<file path="src/rtl/pe_packet_injector.sv">
// pe_packet_injector
//   Transmit-side network interface for a processing element. A start command
//   emits one packet into the router LOCAL port: a header flit (destination),
//   a size flit (payload count), then payload words prefetched from PE memory.
//   Flow control is credit based: a flit is accepted on an edge where
//   tx_o and credit_i are both high.
//
// Ports
//   clock       in   system clock, rising edge
//   reset       in   asynchronous active-low reset
//   start_i     in   command strobe, sampled only in IDLE
//   dest_i      in   header flit value
//   base_i      in   byte address of the first payload word
//   len_i       in   payload flit count (0 allowed)
//   busy_o      out  packet in progress (through the done cycle)
//   done_o      out  one-cycle pulse after the last flit is accepted
//   mem_rd_o    out  memory read request
//   mem_addr_o  out  memory read byte address
//   mem_data_i  in   read data, valid the cycle after mem_rd_o
//   tx_o        out  flit valid toward router
//   data_o      out  flit data
//   credit_i    in   router has buffer space
//   clock_tx_o  out  forwarded clock
module pe_packet_injector #(
  parameter int FLIT_WIDTH       = 32,
  parameter int MEMORY_BUS_WIDTH = 32,
  parameter int ADDR_WIDTH       = 13,
  parameter int LEN_WIDTH        = 16
) (
  input  logic                        clock,
  input  logic                        reset,
  input  logic                        start_i,
  input  logic [FLIT_WIDTH-1:0]       dest_i,
  input  logic [ADDR_WIDTH-1:0]       base_i,
  input  logic [LEN_WIDTH-1:0]        len_i,
  output logic                        busy_o,
  output logic                        done_o,
  output logic                        mem_rd_o,
  output logic [ADDR_WIDTH-1:0]       mem_addr_o,
  input  logic [MEMORY_BUS_WIDTH-1:0] mem_data_i,
  output logic                        tx_o,
  output logic [FLIT_WIDTH-1:0]       data_o,
  input  logic                        credit_i,
  output logic                        clock_tx_o
);

  typedef enum logic [2:0] {IDLE, HEADER, SIZE, PAYLOAD, FINISH} state_t;

  state_t                      state;
  logic [FLIT_WIDTH-1:0]       dest_q;
  logic [LEN_WIDTH-1:0]        len_q;
  logic [LEN_WIDTH-1:0]        issued;
  logic [LEN_WIDTH-1:0]        remaining;
  logic [ADDR_WIDTH-1:0]       addr_q;
  logic [MEMORY_BUS_WIDTH-1:0] fifo [2];
  logic                        wr_ptr;
  logic                        rd_ptr;
  logic [1:0]                  count;
  logic                        in_flight;
  logic                        accept;
  logic                        pop;
  logic                        fetch_phase;
  logic [2:0]                  level;

  assign clock_tx_o = clock;
  assign mem_addr_o = addr_q;
  assign busy_o     = (state != IDLE);
  assign done_o     = (state == FINISH);

  always_comb begin
    tx_o   = 1'b0;
    data_o = '0;
    case (state)
      HEADER: begin
        tx_o   = 1'b1;
        data_o = dest_q;
      end
      SIZE: begin
        tx_o   = 1'b1;
        data_o = FLIT_WIDTH'(len_q);
      end
      PAYLOAD: begin
        tx_o   = (count != 2'd0);
        data_o = FLIT_WIDTH'(fifo[rd_ptr]);
      end
      default: ;
    endcase
  end

  // Memory latency is exactly one cycle, so at most one read is in flight.
  // A new read is issued only if the words already owned (stored + in flight,
  // less the one leaving this cycle) leave a free FIFO slot for it.
  always_comb begin
    accept      = tx_o && credit_i;
    pop         = (state == PAYLOAD) && accept;
    fetch_phase = (state == HEADER) || (state == SIZE) || (state == PAYLOAD);
    level       = {1'b0, count} + {2'b00, in_flight} - {2'b00, pop};
    mem_rd_o    = fetch_phase && (issued < len_q) && (level < 3'd2);
  end

  always_ff @(posedge clock or negedge reset) begin
    if (!reset) begin
      state     <= IDLE;
      dest_q    <= '0;
      len_q     <= '0;
      issued    <= '0;
      remaining <= '0;
      addr_q    <= '0;
      wr_ptr    <= 1'b0;
      rd_ptr    <= 1'b0;
      count     <= '0;
      in_flight <= 1'b0;
      for (int unsigned i = 0; i < 2; i++) fifo[i] <= '0;
    end else begin
      in_flight <= mem_rd_o;
      if (mem_rd_o) begin
        addr_q <= addr_q + ADDR_WIDTH'(MEMORY_BUS_WIDTH / 8);
        issued <= issued + LEN_WIDTH'(1);
      end
      if (in_flight) begin
        fifo[wr_ptr] <= mem_data_i;
        wr_ptr       <= ~wr_ptr;
      end
      if (pop) rd_ptr <= ~rd_ptr;
      count <= count + {1'b0, in_flight} - {1'b0, pop};

      case (state)
        IDLE: begin
          if (start_i) begin
            dest_q    <= dest_i;
            len_q     <= len_i;
            remaining <= len_i;
            addr_q    <= base_i;
            issued    <= '0;
            state     <= HEADER;
          end
        end
        HEADER: if (accept) state <= SIZE;
        SIZE: begin
          if (accept) state <= (len_q != '0) ? PAYLOAD : FINISH;
        end
        PAYLOAD: begin
          if (pop) begin
            remaining <= remaining - LEN_WIDTH'(1);
            if (remaining == LEN_WIDTH'(1)) state <= FINISH;
          end
        end
        FINISH: state <= IDLE;
        default: state <= IDLE;
      endcase
    end
  end

endmodule

</file>
<file path="config.mk">
export PLATFORM = asap7
export DESIGN_NAME = pe_packet_injector
export DESIGN_NICKNAME = d
export VERILOG_FILES = /design/src/rtl/pe_packet_injector.sv
export SDC_FILE = /design/constraint.sdc
export NUM_CORES = 1
export LEC_CHECK = 0
export ABC_AREA = 0
export BUFFER_PORTS_ARGS = -buffer_cell BUFx3_ASAP7_75t_R
export CAP_MARGIN = 20
export CORE_AREA = 2 2 21.6 21.8
export CORNER = TC
export DETAILED_ROUTE_END_ITERATION = 7
export DIE_AREA = 0 0 23.6 23.8
export HOLD_SLACK_MARGIN = 3.0
export PLACE_DENSITY = 0.55
export SYNTH_ARGS = -nofsm -noshare
export SYNTH_HDL_FRONTEND = slang
export SYNTH_SLANG_ARGS = --single-unit
</file>
<file path="constraint.sdc">
# times in ps, capacitances in fF
create_clock -name clock -period 550 [get_ports clock]
set_input_delay 55 -clock clock [delete_from_list [all_inputs] [get_ports clock]]
set_output_delay 55 -clock clock [all_outputs]
set_load 2 [all_outputs]
</file>
Word-level counts from Yosys, hierarchy flattened
Index checks and enable logic that the tools add are counted.
{"block": "op_classes", "add_sub_neg": 7, "n_lt_le_gt_ge": 5, "eq_ne": 10, "n_reduce_logical": 16, "bitwise": 4, "n_mux": 24}
{"operator": "$mux 32", "n": 4}
{"operator": "$pmux 32 s3", "n": 1}
{"operator": "$mux 16", "n": 5}
{"operator": "$bwmux 64", "n": 1}
{"operator": "$mux 13", "n": 3}
{"operator": "$demux 32 s1", "n": 1}
{"operator": "$pmux 16 s2", "n": 1}
{"operator": "$mux 3", "n": 6}
{"operator": "$add 16x1->16 const B", "n": 1}
{"operator": "$eq 16x1->1 const B", "n": 1}
{"operator": "$lt 16x16->1", "n": 1}
{"operator": "$reduce_bool 16->1", "n": 1}
{"operator": "$sub 16x1->16 const B", "n": 1}
{"operator": "$add 13x3->13 const B", "n": 1}
{"operator": "$pmux 3 s4", "n": 1}
{"operator": "$ne 2x2->1 const B", "n": 4}
{"operator": "$eq 3x2->1 const B", "n": 2}
{"operator": "$logic_and 1x1->1", "n": 5}
{"operator": "$reduce_and 5->1", "n": 1}
{"operator": "$ge 2x2->1 const B", "n": 2}
{"operator": "$not 1->2", "n": 2}
{"operator": "$reduce_bool 2->1", "n": 2}
{"operator": "$add 2x1->3", "n": 1}
{"operator": "$eq 3x1->1 const B", "n": 1}
{"operator": "other kinds (15)", "n": 17}
{"block": "word_totals", "output_inout_bits": 50, "reg_bits": 165, "elab_cells": 78, "input_bits": 97}

Longest topological paths before layout
Gate-level depths: netlist of the first run.
{"block": "depth", "ltp_word": 11, "mapped_depth": 12, "mapped_depth_nobuf": 9}

==> results of run 1 <==
per-layer routing:
metal,part of all wire (%),vias up,track usage [%]
M5,4.0,0,2.070
M1,-,3879,-
M7,0,-,0
M2,40,5888,17.29
M4,9.3,114,2.760
M6,0,0,0
M3,47,560,14.17
per-stage QoR:
stage | utilization, % | cells
5_1_grt | 45.28 | 1508
4_1_cts | 45.09 | 1499
2_1_floorplan | - | 1057
3_5_place_dp | 40.25 | 1298
6_report | 45.28 | 1508
3_3_place_gp | 40.25 | 1298
worst min-delay path, cell delays in order:
cell and delay, ps:
BUFx2 16, BUFx3 18, OAI21x1 12, AOI22x1 9
worst max path at each step:
stage / to / slack [ps] / cells after the start
3_3_place_gp: mem_addr_o[10] / 87 / 8
6_report: mem_rd_o / 33 / 7
3_5_place_dp: mem_addr_o[10] / 82 / 8
5_1_grt: mem_rd_o / 13 / 7
2_1_floorplan: issued[15] / 163 / 9
4_1_cts: mem_rd_o / 3 / 7
cell families after synthesis:
| kind of cell | count (synthesis) | synth area share (%) |
|---|---|---|
| AOI/OAI and AO/OA | 295 | 24.96 |
| and+or+nand+nor | 284 | 19.61 |
| DFF | 165 | 47.22 |
| buffers and inverters | 132 | 6.219 |
| xor gates and xnor gates | 16 | 1.948 |
| other | 1 | 0.03302 |
report_power, final:
group | internal (mW) | total (mW) | switching [mW]
Sequential | 0.569 | 0.741 | 0.172
Clock | 0.167 | 0.327 | 0.160
Combinational | 0.523 | 1.04 | 0.512
Total | 1.26 | 2.10 | 0.845
registers in the layout (all words and copies together), names as in the netlist:
| name | cells |
|---|---|
| rd_ptr | 1 |
| dest_q | 32 |
| wr_ptr | 1 |
| remaining | 16 |
| issued | 16 |
| len_q | 16 |
| fifo | 64 |
| count | 2 |
| state | 3 |
| in_flight | 1 |
| mem_addr_o | 13 |
cell usage after synthesis, types with 14 or more instances:
cell type / number / share of area [%]
OA222x2: 16 / 2.1
AO21x1: 166 / 11
OAI21x1: 28 / 2.5
NOR2x1: 113 / 7.5
BUFx2: 56 / 3.1
OAI22x1: 21 / 2.3
DFFASRHQNx1: 165 / 47
INVx1: 67 / 2.2
OR3x1: 35 / 2.3
AND2x2: 43 / 2.8
AND4x1: 17 / 1.3
AND3x1: 24 / 1.6
NAND2x1: 14 / 0.92
timing repair:
action | 4_1_cts | 5_1_grt
endpoints found under the hold margin | 191 | 7
hold buffers | 169 | 6
setup buffers | 0 | 3
resized for setup | 0 | 2
setup endpoints to repair | 0 | 1
layout make-up:
type | instances | area, um2
inverter | 69 | 3.062
tap | 144 | 4.199
clock buffer | 21 | 4.068
clock inverter | 12 | 2.100
multi-input combinational | 595 | 61.64
fill | 1962 | 207.9
tie | 165 | 7.217
sequential | 165 | 62.55
timing repair buffer | 337 | 27.24
==> parameters.txt, run 1 <==
Parameter                              Value

Worst setup path
  R2R Setup Slk ... 84 ps
  Launch instance of the worst register-to-register path ... state[2]
  Cells along the critical path ... NOR2x2, AND4x1, NOR3x1, OR3x1, OR4x2, INVx3, BUFx3
  Reg2reg end ... mem_addr_o[11]
  Launching element of the worst setup path ... state[1]
  Startpoint type of the worst setup path ... register
  CP Max Fanout ... 11
  Top delay family on crit path ... simple AND/OR/NAND/NOR gates
  Slowest-stage cell, CP ... DFFASRHQNx1
  Depth of the worst register-to-register path ... 5
  Critical path required time ... 495 ps
  Arrival time of the worst setup path ... 462 ps
  Peak per-stage delay on the critical path ... around 90 ps
  Class of the most critical setup path ... register to primary output
  Kind of end point of the critical path ... primary output
  Critical path buffer and inverter count ... 2

Pwr
  Ratio of total power to cell area ... 12,230 nW/um2
  Overall power ... 2.104 mW
  Leakage power summed over all cells ... 118.0 nW
  Peak supply drop ... 4.233 mV

Global route
  First-pass GRT wire length ... 5315 um
  Global-route usage over all layers ... 7.407%
  Number of global-route vias before repair ... 9,544
  Maximum number of pins on one net before global-route repair ... 92
  Total congestion overflow ... 0

STA
  Total setup violations reported at the end of the flow ... 0
  Slew at the pin closest to its max-slew limit ... 262.8 ps
  Hold Worst Slack ... 7.548 ps
  Final hold vios ... 0
  Worst clock skew on the final layout ... 7.003 ps
  Slew Viols, Final ... 0
  Achievable Freq ... 1935 MHz
  Setup repair after global routing missed its margin ... no
  Final worst slack ... 33.13 ps
  Setup_tns ... 0 ps
  Crit share post-route ... 93.98%
  Worst slew margin relative to its limit ... between 15 and 20%
  Clock period minus worst slack ... 516.9 ps

Die
  Chip height ... 23.80 um
  Starting Density ... 34.86%
  Standard cell core area ... 380.0 um2
  DIE AREA ... 561.7 um2
  Ports placed on the boundary ... 147
  Horizontal die dimension ... 23.60 um
  Number of placement rows ... 72

Clock network
  Source-to-sink clock delay at the later pin of the worst-skew pair ... just under 90 ps
  Number of levels in the clock H-tree ... 4
  Maximum clock path buffer count ... 2
  CTS Buf Count ... 17
  Buffer cell driving the clock tree root ... BUFx4
  Clock tree from TritonCTS ... done
  Clock transition at the register clock pins on the worst setup and hold paths after CTS ... roughly 18 ps

Yosys
  Most used DFF post-synth ... DFFASRHQNx1
  Average cell area after synthesis ... around 0.15 um2
  FFs w/ async S/R, synth ... between 90% and 100%
  Count of different cell masters after synthesis ... between 40 and 50
  Count of warnings emitted by yosys ... 1
  Post-synthesis cell area ... 132.5 um2
  Post-synthesis instance total ... approximately 890
  Register area share after synthesis ... 47.22%
  Flip-flop and latch count after synthesis ... 165

Cells and area
  Leading cell type in the layout, fill and taps excluded ... BUFx2
  Antenna cells ... 0
  Commonest non-fill, non-tap cells in the layout ... BUFx2 (175), AO21x1 (166), DFFASRHQNx1 (165), TIEHIx1 (165), BUFx3 (157)
  Synthesis-to-finish area growth ... 29.91%
  Layout Nets ... 1,448
  Final instance area ... ~170 um2
  Fraction of layout cells with a size suffix above 1 ... 36.29%

Place
  Placed instance area ... 152.9 um2
  Routability congestion estimate from global placement ... ~0.55
  Port Buf Inserts ... 146
  Dpl hpwl ... 2437 um
  Placement-stage worst setup slack ... between 80 and 90 ps

Worst hold path
  Startpoint of the worst hold path ... len_i[8]
  Kind of path behind the tightest hold check ... input pin to register
  Endpoint, Worst Hold ... remaining[8]
  Hold Crit Depth ... 4

Drt
  Count of TritonRoute iterations in the first routing pass ... 5
  Total vias in the final route ... 10.44k
  Final routed DRC violation total ... 0
  Drt wl/cell ... 2.303 um
  M3 routed wirelength ... 1619 um
  Total length of routed wires ... 3473 um
  M4 routed wirelength ... 324 um
  Iteration-0 DRC Markers ... about 230
  Via/cell ratio ... 6.924
  Detailed-routing wirelength on M2 ... roughly 1400 um
  ANT nets after route ... 0

Flow run
  Count of max-cap constraint violations ... 0

Run status
  Run status ... finished clean
(Power assumes the default switching activity.)
==> run 2: changes to the inputs <==
--- a/config.mk
+++ b/config.mk
@@ -13,7 +13,7 @@
 export DETAILED_ROUTE_END_ITERATION = 7
 export DIE_AREA = 0 0 23.6 23.8
 export HOLD_SLACK_MARGIN = 3.0
-export PLACE_DENSITY = 0.55
+export PLACE_DENSITY_LB_ADDON = 0.12
 export SYNTH_ARGS = -nofsm -noshare
 export SYNTH_HDL_FRONTEND = slang
 export SYNTH_SLANG_ARGS = --single-unit
==> run 2 against run 1 <==
Compared with the run above:
- the flow now finishes with violations (slew limit)
- clock power down 2%
- clock skew down 0.53 ps
- fmax down 1.6%
- worst hold slack better by 2.7 ps
- critical endpoint unchanged
- highest routed layer is now M6
==> parameters.txt, run 2 (synthesis results as in run 1) <==
Parameter                              Value

Place
  Placed instance area ... 153.0 um2
  Placed Cells incl. Taps ... ~1.3k
  Dpl hpwl ... 2423 um
  Routability congestion estimate from global placement ... 0.5428
  Port Buf Inserts ... 146

Worst setup path
  Crit path to ... mem_rd_o
  CP Max Fanout ... 38
  Class of the most critical setup path ... register to primary output
  R2R Setup Slk ... about 120 ps
  Launch instance of the worst register-to-register path ... count[0]
  Startpoint type of the worst setup path ... register
  Depth of the worst register-to-register path ... 9
  Arrival time of the worst setup path ... roughly 470 ps
  Critical path required time ... 495 ps
  Kind of end point of the critical path ... primary output
  Reg2reg end ... issued[13]
  Launching element of the worst setup path ... count[0]

Drt
  ANT nets after route ... 0
  Count of TritonRoute iterations in the first routing pass ... 4
  Final routed DRC violation total ... 0
  Total length of routed wires ... 3449 um
  Total vias in the final route ... 10.23k
  Via/cell ratio ... a little under 7
  M3 routed wirelength ... 1605 um
  Drt wl/cell ... 2.272 um
  Detailed-routing wirelength on M2 ... roughly 1400 um
  M4 routed wirelength ... approximately 310 um
  Highest metal layer with signal wires ... M6
  Iteration-0 DRC Markers ... 191

Pwr
  Clock network fraction of design power ... 15.1%
  Proportion of power drawn by flip-flops and latches ... 35.0%
  Ratio of total power to cell area ... 12,150 nW/um2
  Peak supply drop ... 3.512 mV
  Net switching power figure ... 850.6 uW
  Internal power ... 1.255 mW
  Share of total power consumed by net switching ... 40.39%
  Leakage power summed over all cells ... 118.7 nW
  Portion of total power attributed to combinational logic ... 49.9%
  Overall power ... 2.106 mW

Clock network
  Clock transition at the register clock pins on the worst setup and hold paths after CTS ... 18 ps
  Clock tree from TritonCTS ... done
  CTS Buf Count ... 17
  Source-to-sink clock delay at the later pin of the worst-skew pair ... roughly 89 ps
  Buffer cell driving the clock tree root ... BUFx4
  Maximum clock path buffer count ... 2
  Count of cells resized by post-cts repair ... 0
  Number of levels in the clock H-tree ... 4

STA
  Worst clock skew on the final layout ... 6.477 ps
  Hold Worst Slack ... 10.26 ps
  Slew Viols, Final ... 5
  Crit share post-route ... between 90% and 100%
  Slew at the pin closest to its max-slew limit ... approximately 320 ps
  Clock period minus worst slack ... 525.4 ps
  Final hold vios ... 0
  Worst slew margin relative to its limit ... -0.3039%
  Total setup violations reported at the end of the flow ... 0
  Achievable Freq ... 1903 MHz
  Setup_tns ... 0 ps
  Setup repair after global routing missed its margin ... no

Die
  Number of placement rows ... 72
  Chip height ... 23.80 um
  Ports placed on the boundary ... 147
  DIE AREA ... 561.7 um2
  Horizontal die dimension ... 23.60 um
  Standard cell core area ... 380.0 um2
  Starting Density ... 34.86%

Global route
  Total congestion overflow ... 0
  Global-route usage over all layers ... 7.368%
  Maximum number of pins on one net before global-route repair ... 103
  Number of global-route vias before repair ... 9,357
  First-pass GRT wire length ... 5237 um

Cells and area
  Number of flip-flops in the largest register ... 64
  Number of fillers in the final layout ... ~2.0k
  Commonest non-fill, non-tap cells in the layout ... BUFx2 (178), AO21x1 (166), DFFASRHQNx1 (165), TIEHIx1 (165), BUFx3 (165)
  Antenna cells ... 0
  Synthesis-to-finish area growth ... 30.85%
  Fraction of layout cells with a size suffix above 1 ... 36.68%
  Layout Nets ... 1,458
  Largest register by flop count ... fifo
  Final Non-Filler Cells ... 1,518
  Final instance area ... 173.3 um2
  Registers with the most flip-flops ... fifo (64), dest_q (32)
  Leading cell type in the layout, fill and taps excluded ... BUFx2

Flow run
  Count of max-cap constraint violations ... 0

Run status
  Violations in the final reports ... slew limit
  Run status ... finished with violations

Worst hold path
  Kind of path behind the tightest hold check ... input pin to async pin
## run 2: cell count changes in the layout (fill, tap and decap cells not counted), moves of 2 or more
cell / before / now
BUFx3: 157 / 165
INVx5: 2 / 0
INVx3: 3 / 1
CKINVDCx5p33: 1 / 5
BUFx10: 19 / 16
BUFx2: 175 / 178
## run 2: what timing repair did
item | in CTS | in global routing
hold endpoints to repair | 157 | 16
setup buffers | 0 | 9
endpoints found under the setup margin | 0 | 1
hold buffers | 165 | 13
## run 2: final cells by class
type	count	area [um2]	share of cell area [%]
Timing Repair Buffer	347	28.01	16.16
Clock buffer	19	3.630	2.095
Sequential cell	165	62.55	36.09
Multi-Input combinational cell	595	61.63	35.56
Clock inverter	14	3.047	1.758
Tap cell	144	4.199	2.423
Tie cell	165	7.217	4.164
Inverter	69	3.047	1.758
## run 2: worst min-delay path by stage
stage,to,slack (ps),cells after the start
finish,mem_addr_o[6],10,2
global route,mem_addr_o[3],4,4
CTS,remaining[4],3,4
detailed placement,remaining[4],61,1
global placement,remaining[4],62,1
floorplan,count[0],34,0
## run 2: routing by layer
layer	vias up	GRT usage, %
M1	3899	-
M2	5704	16.97
M3	519	14.21
M4	101	2.760
M5	3	2.156
M6	0	0
M7	-	0
## run 2: critical path, cell delays in order, from the launching register on
cell	delay [ps]
DFFASRHQNx1	79
NAND2x1	28
AND4x1	60
NOR3x1	34
OR3x1	36
OR4x1	40
BUFx6f	33
INVx2	35
BUFx3	28
## run 2: power groups by stage
stage	logic, mW	clock network, mW	registers [mW]
2_1_floorplan	0.856	0.00369	0.708
5_1_grt	1.11	0.338	0.749
3_5_place_dp	1.01	0.00455	0.751
3_3_place_gp	1.01	0.00455	0.751
6_report	1.05	0.319	0.736
4_1_cts	1.04	0.326	0.744
## run 2: per-stage QoR
step / util (%) / setup slack, ps
after CTS: 45.15 / 1.472
final: 45.61 / 24.62
after detailed placement: 40.25 / 98.10
after floorplan: - / 163.0
after global routing: 45.61 / 2.441
after global placement: 40.25 / 101.7
==> run 3: changes to the inputs <==
--- a/config.mk
+++ b/config.mk
@@ -8,10 +8,12 @@
 export ABC_AREA = 0
 export BUFFER_PORTS_ARGS = -buffer_cell BUFx3_ASAP7_75t_R
 export CAP_MARGIN = 20
-export CORE_AREA = 2 2 21.6 21.8
+export CELL_PAD_IN_SITES_DETAIL_PLACEMENT = 1
+export CELL_PAD_IN_SITES_GLOBAL_PLACEMENT = 1
+export CORE_AREA = 2 2 19.6 24.1
 export CORNER = TC
 export DETAILED_ROUTE_END_ITERATION = 7
-export DIE_AREA = 0 0 23.6 23.8
+export DIE_AREA = 0 0 21.6 26.1
 export HOLD_SLACK_MARGIN = 3.0
 export PLACE_DENSITY_LB_ADDON = 0.12
 export SYNTH_ARGS = -nofsm -noshare
==> run 3 against run 2 <==
Compared with the run above:
- the flow now finishes without violations
- sequential power rose by 1%
- fmax shrank 0.24%
- count of clock-buffer cells in the layout grew 9
- combinational power barely moved
- register-to-register slack worse by 13 ps
- clock skew is 3.6 ps higher
- non-clock buffer count fell by 92
- core utilization is 1.8 points lower
- design area down 3.2%
- via count decreased by 2.5%
- setup slack lost 1.3 ps
- critical path type unchanged
==> parameters.txt, run 3 (synthesis results as in run 1) <==
Parameter                              Value

Place
  Placed Cells incl. Taps ... 1,318
  Dpl hpwl ... approximately 2600 um
  Routability congestion estimate from global placement ... 0.5495
  Port Buf Inserts ... 146

Cells and area
  Antenna cells ... 0
  Final Non-Filler Cells ... between 1k and 1.5k
  Number of flip-flops in the largest register ... 64
  Registers with the most flip-flops ... fifo (64), dest_q (32)
  Layout Nets ... 1,366
  Commonest non-fill, non-tap cells in the layout ... AO21x1 (166), DFFASRHQNx1 (165), TIEHIx1 (165), BUFx3 (161), NOR2x1 (113)
  Largest register by flop count ... fifo
  Leading cell type in the layout, fill and taps excluded ... AO21x1
  Fraction of layout cells with a size suffix above 1 ... 32.14%
  Synthesis-to-finish area growth ... 26.68%

Worst setup path
  Launch instance of the worst register-to-register path ... state[1]
  Critical path required time ... 495 ps
  Slowest-stage cell, CP ... DFFASRHQNx1
  CP Max Fanout ... 38
  Launching element of the worst setup path ... state[1]
  Cells along the critical path ... NOR2x2, AND4x1, NOR3x1, OR3x1, OR4x1, BUFx6f, INVx2, BUFx3
  Arrival time of the worst setup path ... 472 ps
  Class of the most critical setup path ... register to primary output
  Top delay family on crit path ... simple AND/OR/NAND/NOR gates
  Kind of end point of the critical path ... primary output
  Startpoint type of the worst setup path ... register
  Critical path buffer and inverter count ... 3
  Peak per-stage delay on the critical path ... 87 ps

Clock network
  Count of cells resized by post-cts repair ... 0
  Buffer cell driving the clock tree root ... BUFx8
  CTS Buf Count ... 17
  Number of levels in the clock H-tree ... 4
  Maximum clock path buffer count ... 2
  Source-to-sink clock delay at the later pin of the worst-skew pair ... 83 ps
  Clock transition at the register clock pins on the worst setup and hold paths after CTS ... 14 ps
  Clock tree from TritonCTS ... done

Drt
  M4 routed wirelength ... 252 um
  Count of TritonRoute iterations in the first routing pass ... 4
  Final routed DRC violation total ... 0
  Drt wl/cell ... around 2.5 um
  M3 routed wirelength ... roughly 1800 um
  Total length of routed wires ... 3620 um
  Detailed-routing wirelength on M2 ... 1402 um
  Total vias in the final route ... 9,969
  Via/cell ratio ... 6.904
  Iteration-0 DRC Markers ... 292
  ANT nets after route ... 0
  Highest metal layer with signal wires ... M5

Global route
  Global-route usage over all layers ... 7.831%
  First-pass GRT wire length ... 5491 um
  Total congestion overflow ... 0
  Number of global-route vias before repair ... between 9k and 10k
  Maximum number of pins on one net before global-route repair ... 92

Die
  DIE AREA ... 563.8 um2
  Number of placement rows ... 81
  Starting Density ... 34.62%
  Standard cell core area ... 382.6 um2
  Ports placed on the boundary ... roughly 150
  Horizontal die dimension ... 21.60 um
  Chip height ... about 26 um

STA
  Slew Viols, Final ... 0
  Total setup violations reported at the end of the flow ... 0
  Clock period minus worst slack ... 526.7 ps
  Crit share post-route ... 95.75%
  Setup_tns ... 0 ps
  Worst clock skew on the final layout ... 10.12 ps
  Final hold vios ... 0
  Setup repair after global routing missed its margin ... no
  Worst slew margin relative to its limit ... 30.53%
  Achievable Freq ... 1899 MHz
  Slew at the pin closest to its max-slew limit ... 222.3 ps

Pwr
  Ratio of total power to cell area ... ~13,000 nW/um2
  Leakage power summed over all cells ... roughly 120 nW
  Peak supply drop ... 3.574 mV

Flow run
  Count of max-cap constraint violations ... 0

Run status
  Run status ... finished clean

Worst hold path
  Startpoint of the worst hold path ... dest_i[30]
  Kind of path behind the tightest hold check ... input pin to register
## run 3: cell count changes in the layout (fill, tap and decap cells not counted), sizes merged
cell,before,now
BUF,366,283
INV,76,74
CKINVDC,7,0
## run 3: cell type report
cell class | instances | area, um2
fillers | 2480 | 214.8
flip-flops and latches | 165 | 62.55
multi-input cells | 595 | 61.63
repair buffers | 255 | 21.37
tie cells | 165 | 7.217
clock buffers | 28 | 6.882
well taps | 162 | 4.724
inverters | 69 | 3.047
clock inverters | 5 | 0.3791
## run 3: power breakdown
group	leakage (nW)	internal, mW	switching (mW)
sequential	27.9	0.571	0.172
clock	11.0	0.262	0.155
combinational	77.2	0.519	0.513
total	116	1.35	0.841
## run 3: tightest hold or removal path: stages
cell	delay [ps]
BUFx2	15
BUFx3	16
AO21x1	20
## run 3: worst paths after layout
path	cells past startpoint	slack, ps	endpoint
worst min register to register	1	60	remaining[4]
max in group asynchronous	3	373	fifo[58]
worst min-delay path	3	8	dest_q[30]
worst max-delay path	8	23	mem_rd_o
min in group asynchronous	2	14	remaining[1]
worst max register to register	9	102	issued[12]
## run 3: repair_timing
item                                   in CTS  in global routing
setup buffers                               0                  4
hold buffers                               89                  1
endpoints found under the hold margin     126                  1
setup endpoints to repair                   0                  1
## run 3: per-stage QoR
stage          area (um2)  util (%)  power [mW]  hold slack (ps)  setup WS, ps
6_report            167.8     43.85       2.193            7.906         23.35
5_1_grt             167.8     43.85       2.285            3.006         4.206
4_1_cts             167.4     43.74       2.208            3.164         4.018
3_5_place_dp        153.7     40.17       1.778            60.25         91.62
3_3_place_gp        153.7     40.17       1.773            59.30         98.02
2_1_floorplan       139.6         -       1.568            33.84         163.0
## run 3: layer usage
layer / up-vias / global-route usage (%)
M3: 427 / 16.53
M2: 5729 / 16.75
M6: 0 / 0
M1: 3715 / -
M4: 98 / 2.605
M5: 0 / 2.238
M7: - / 0
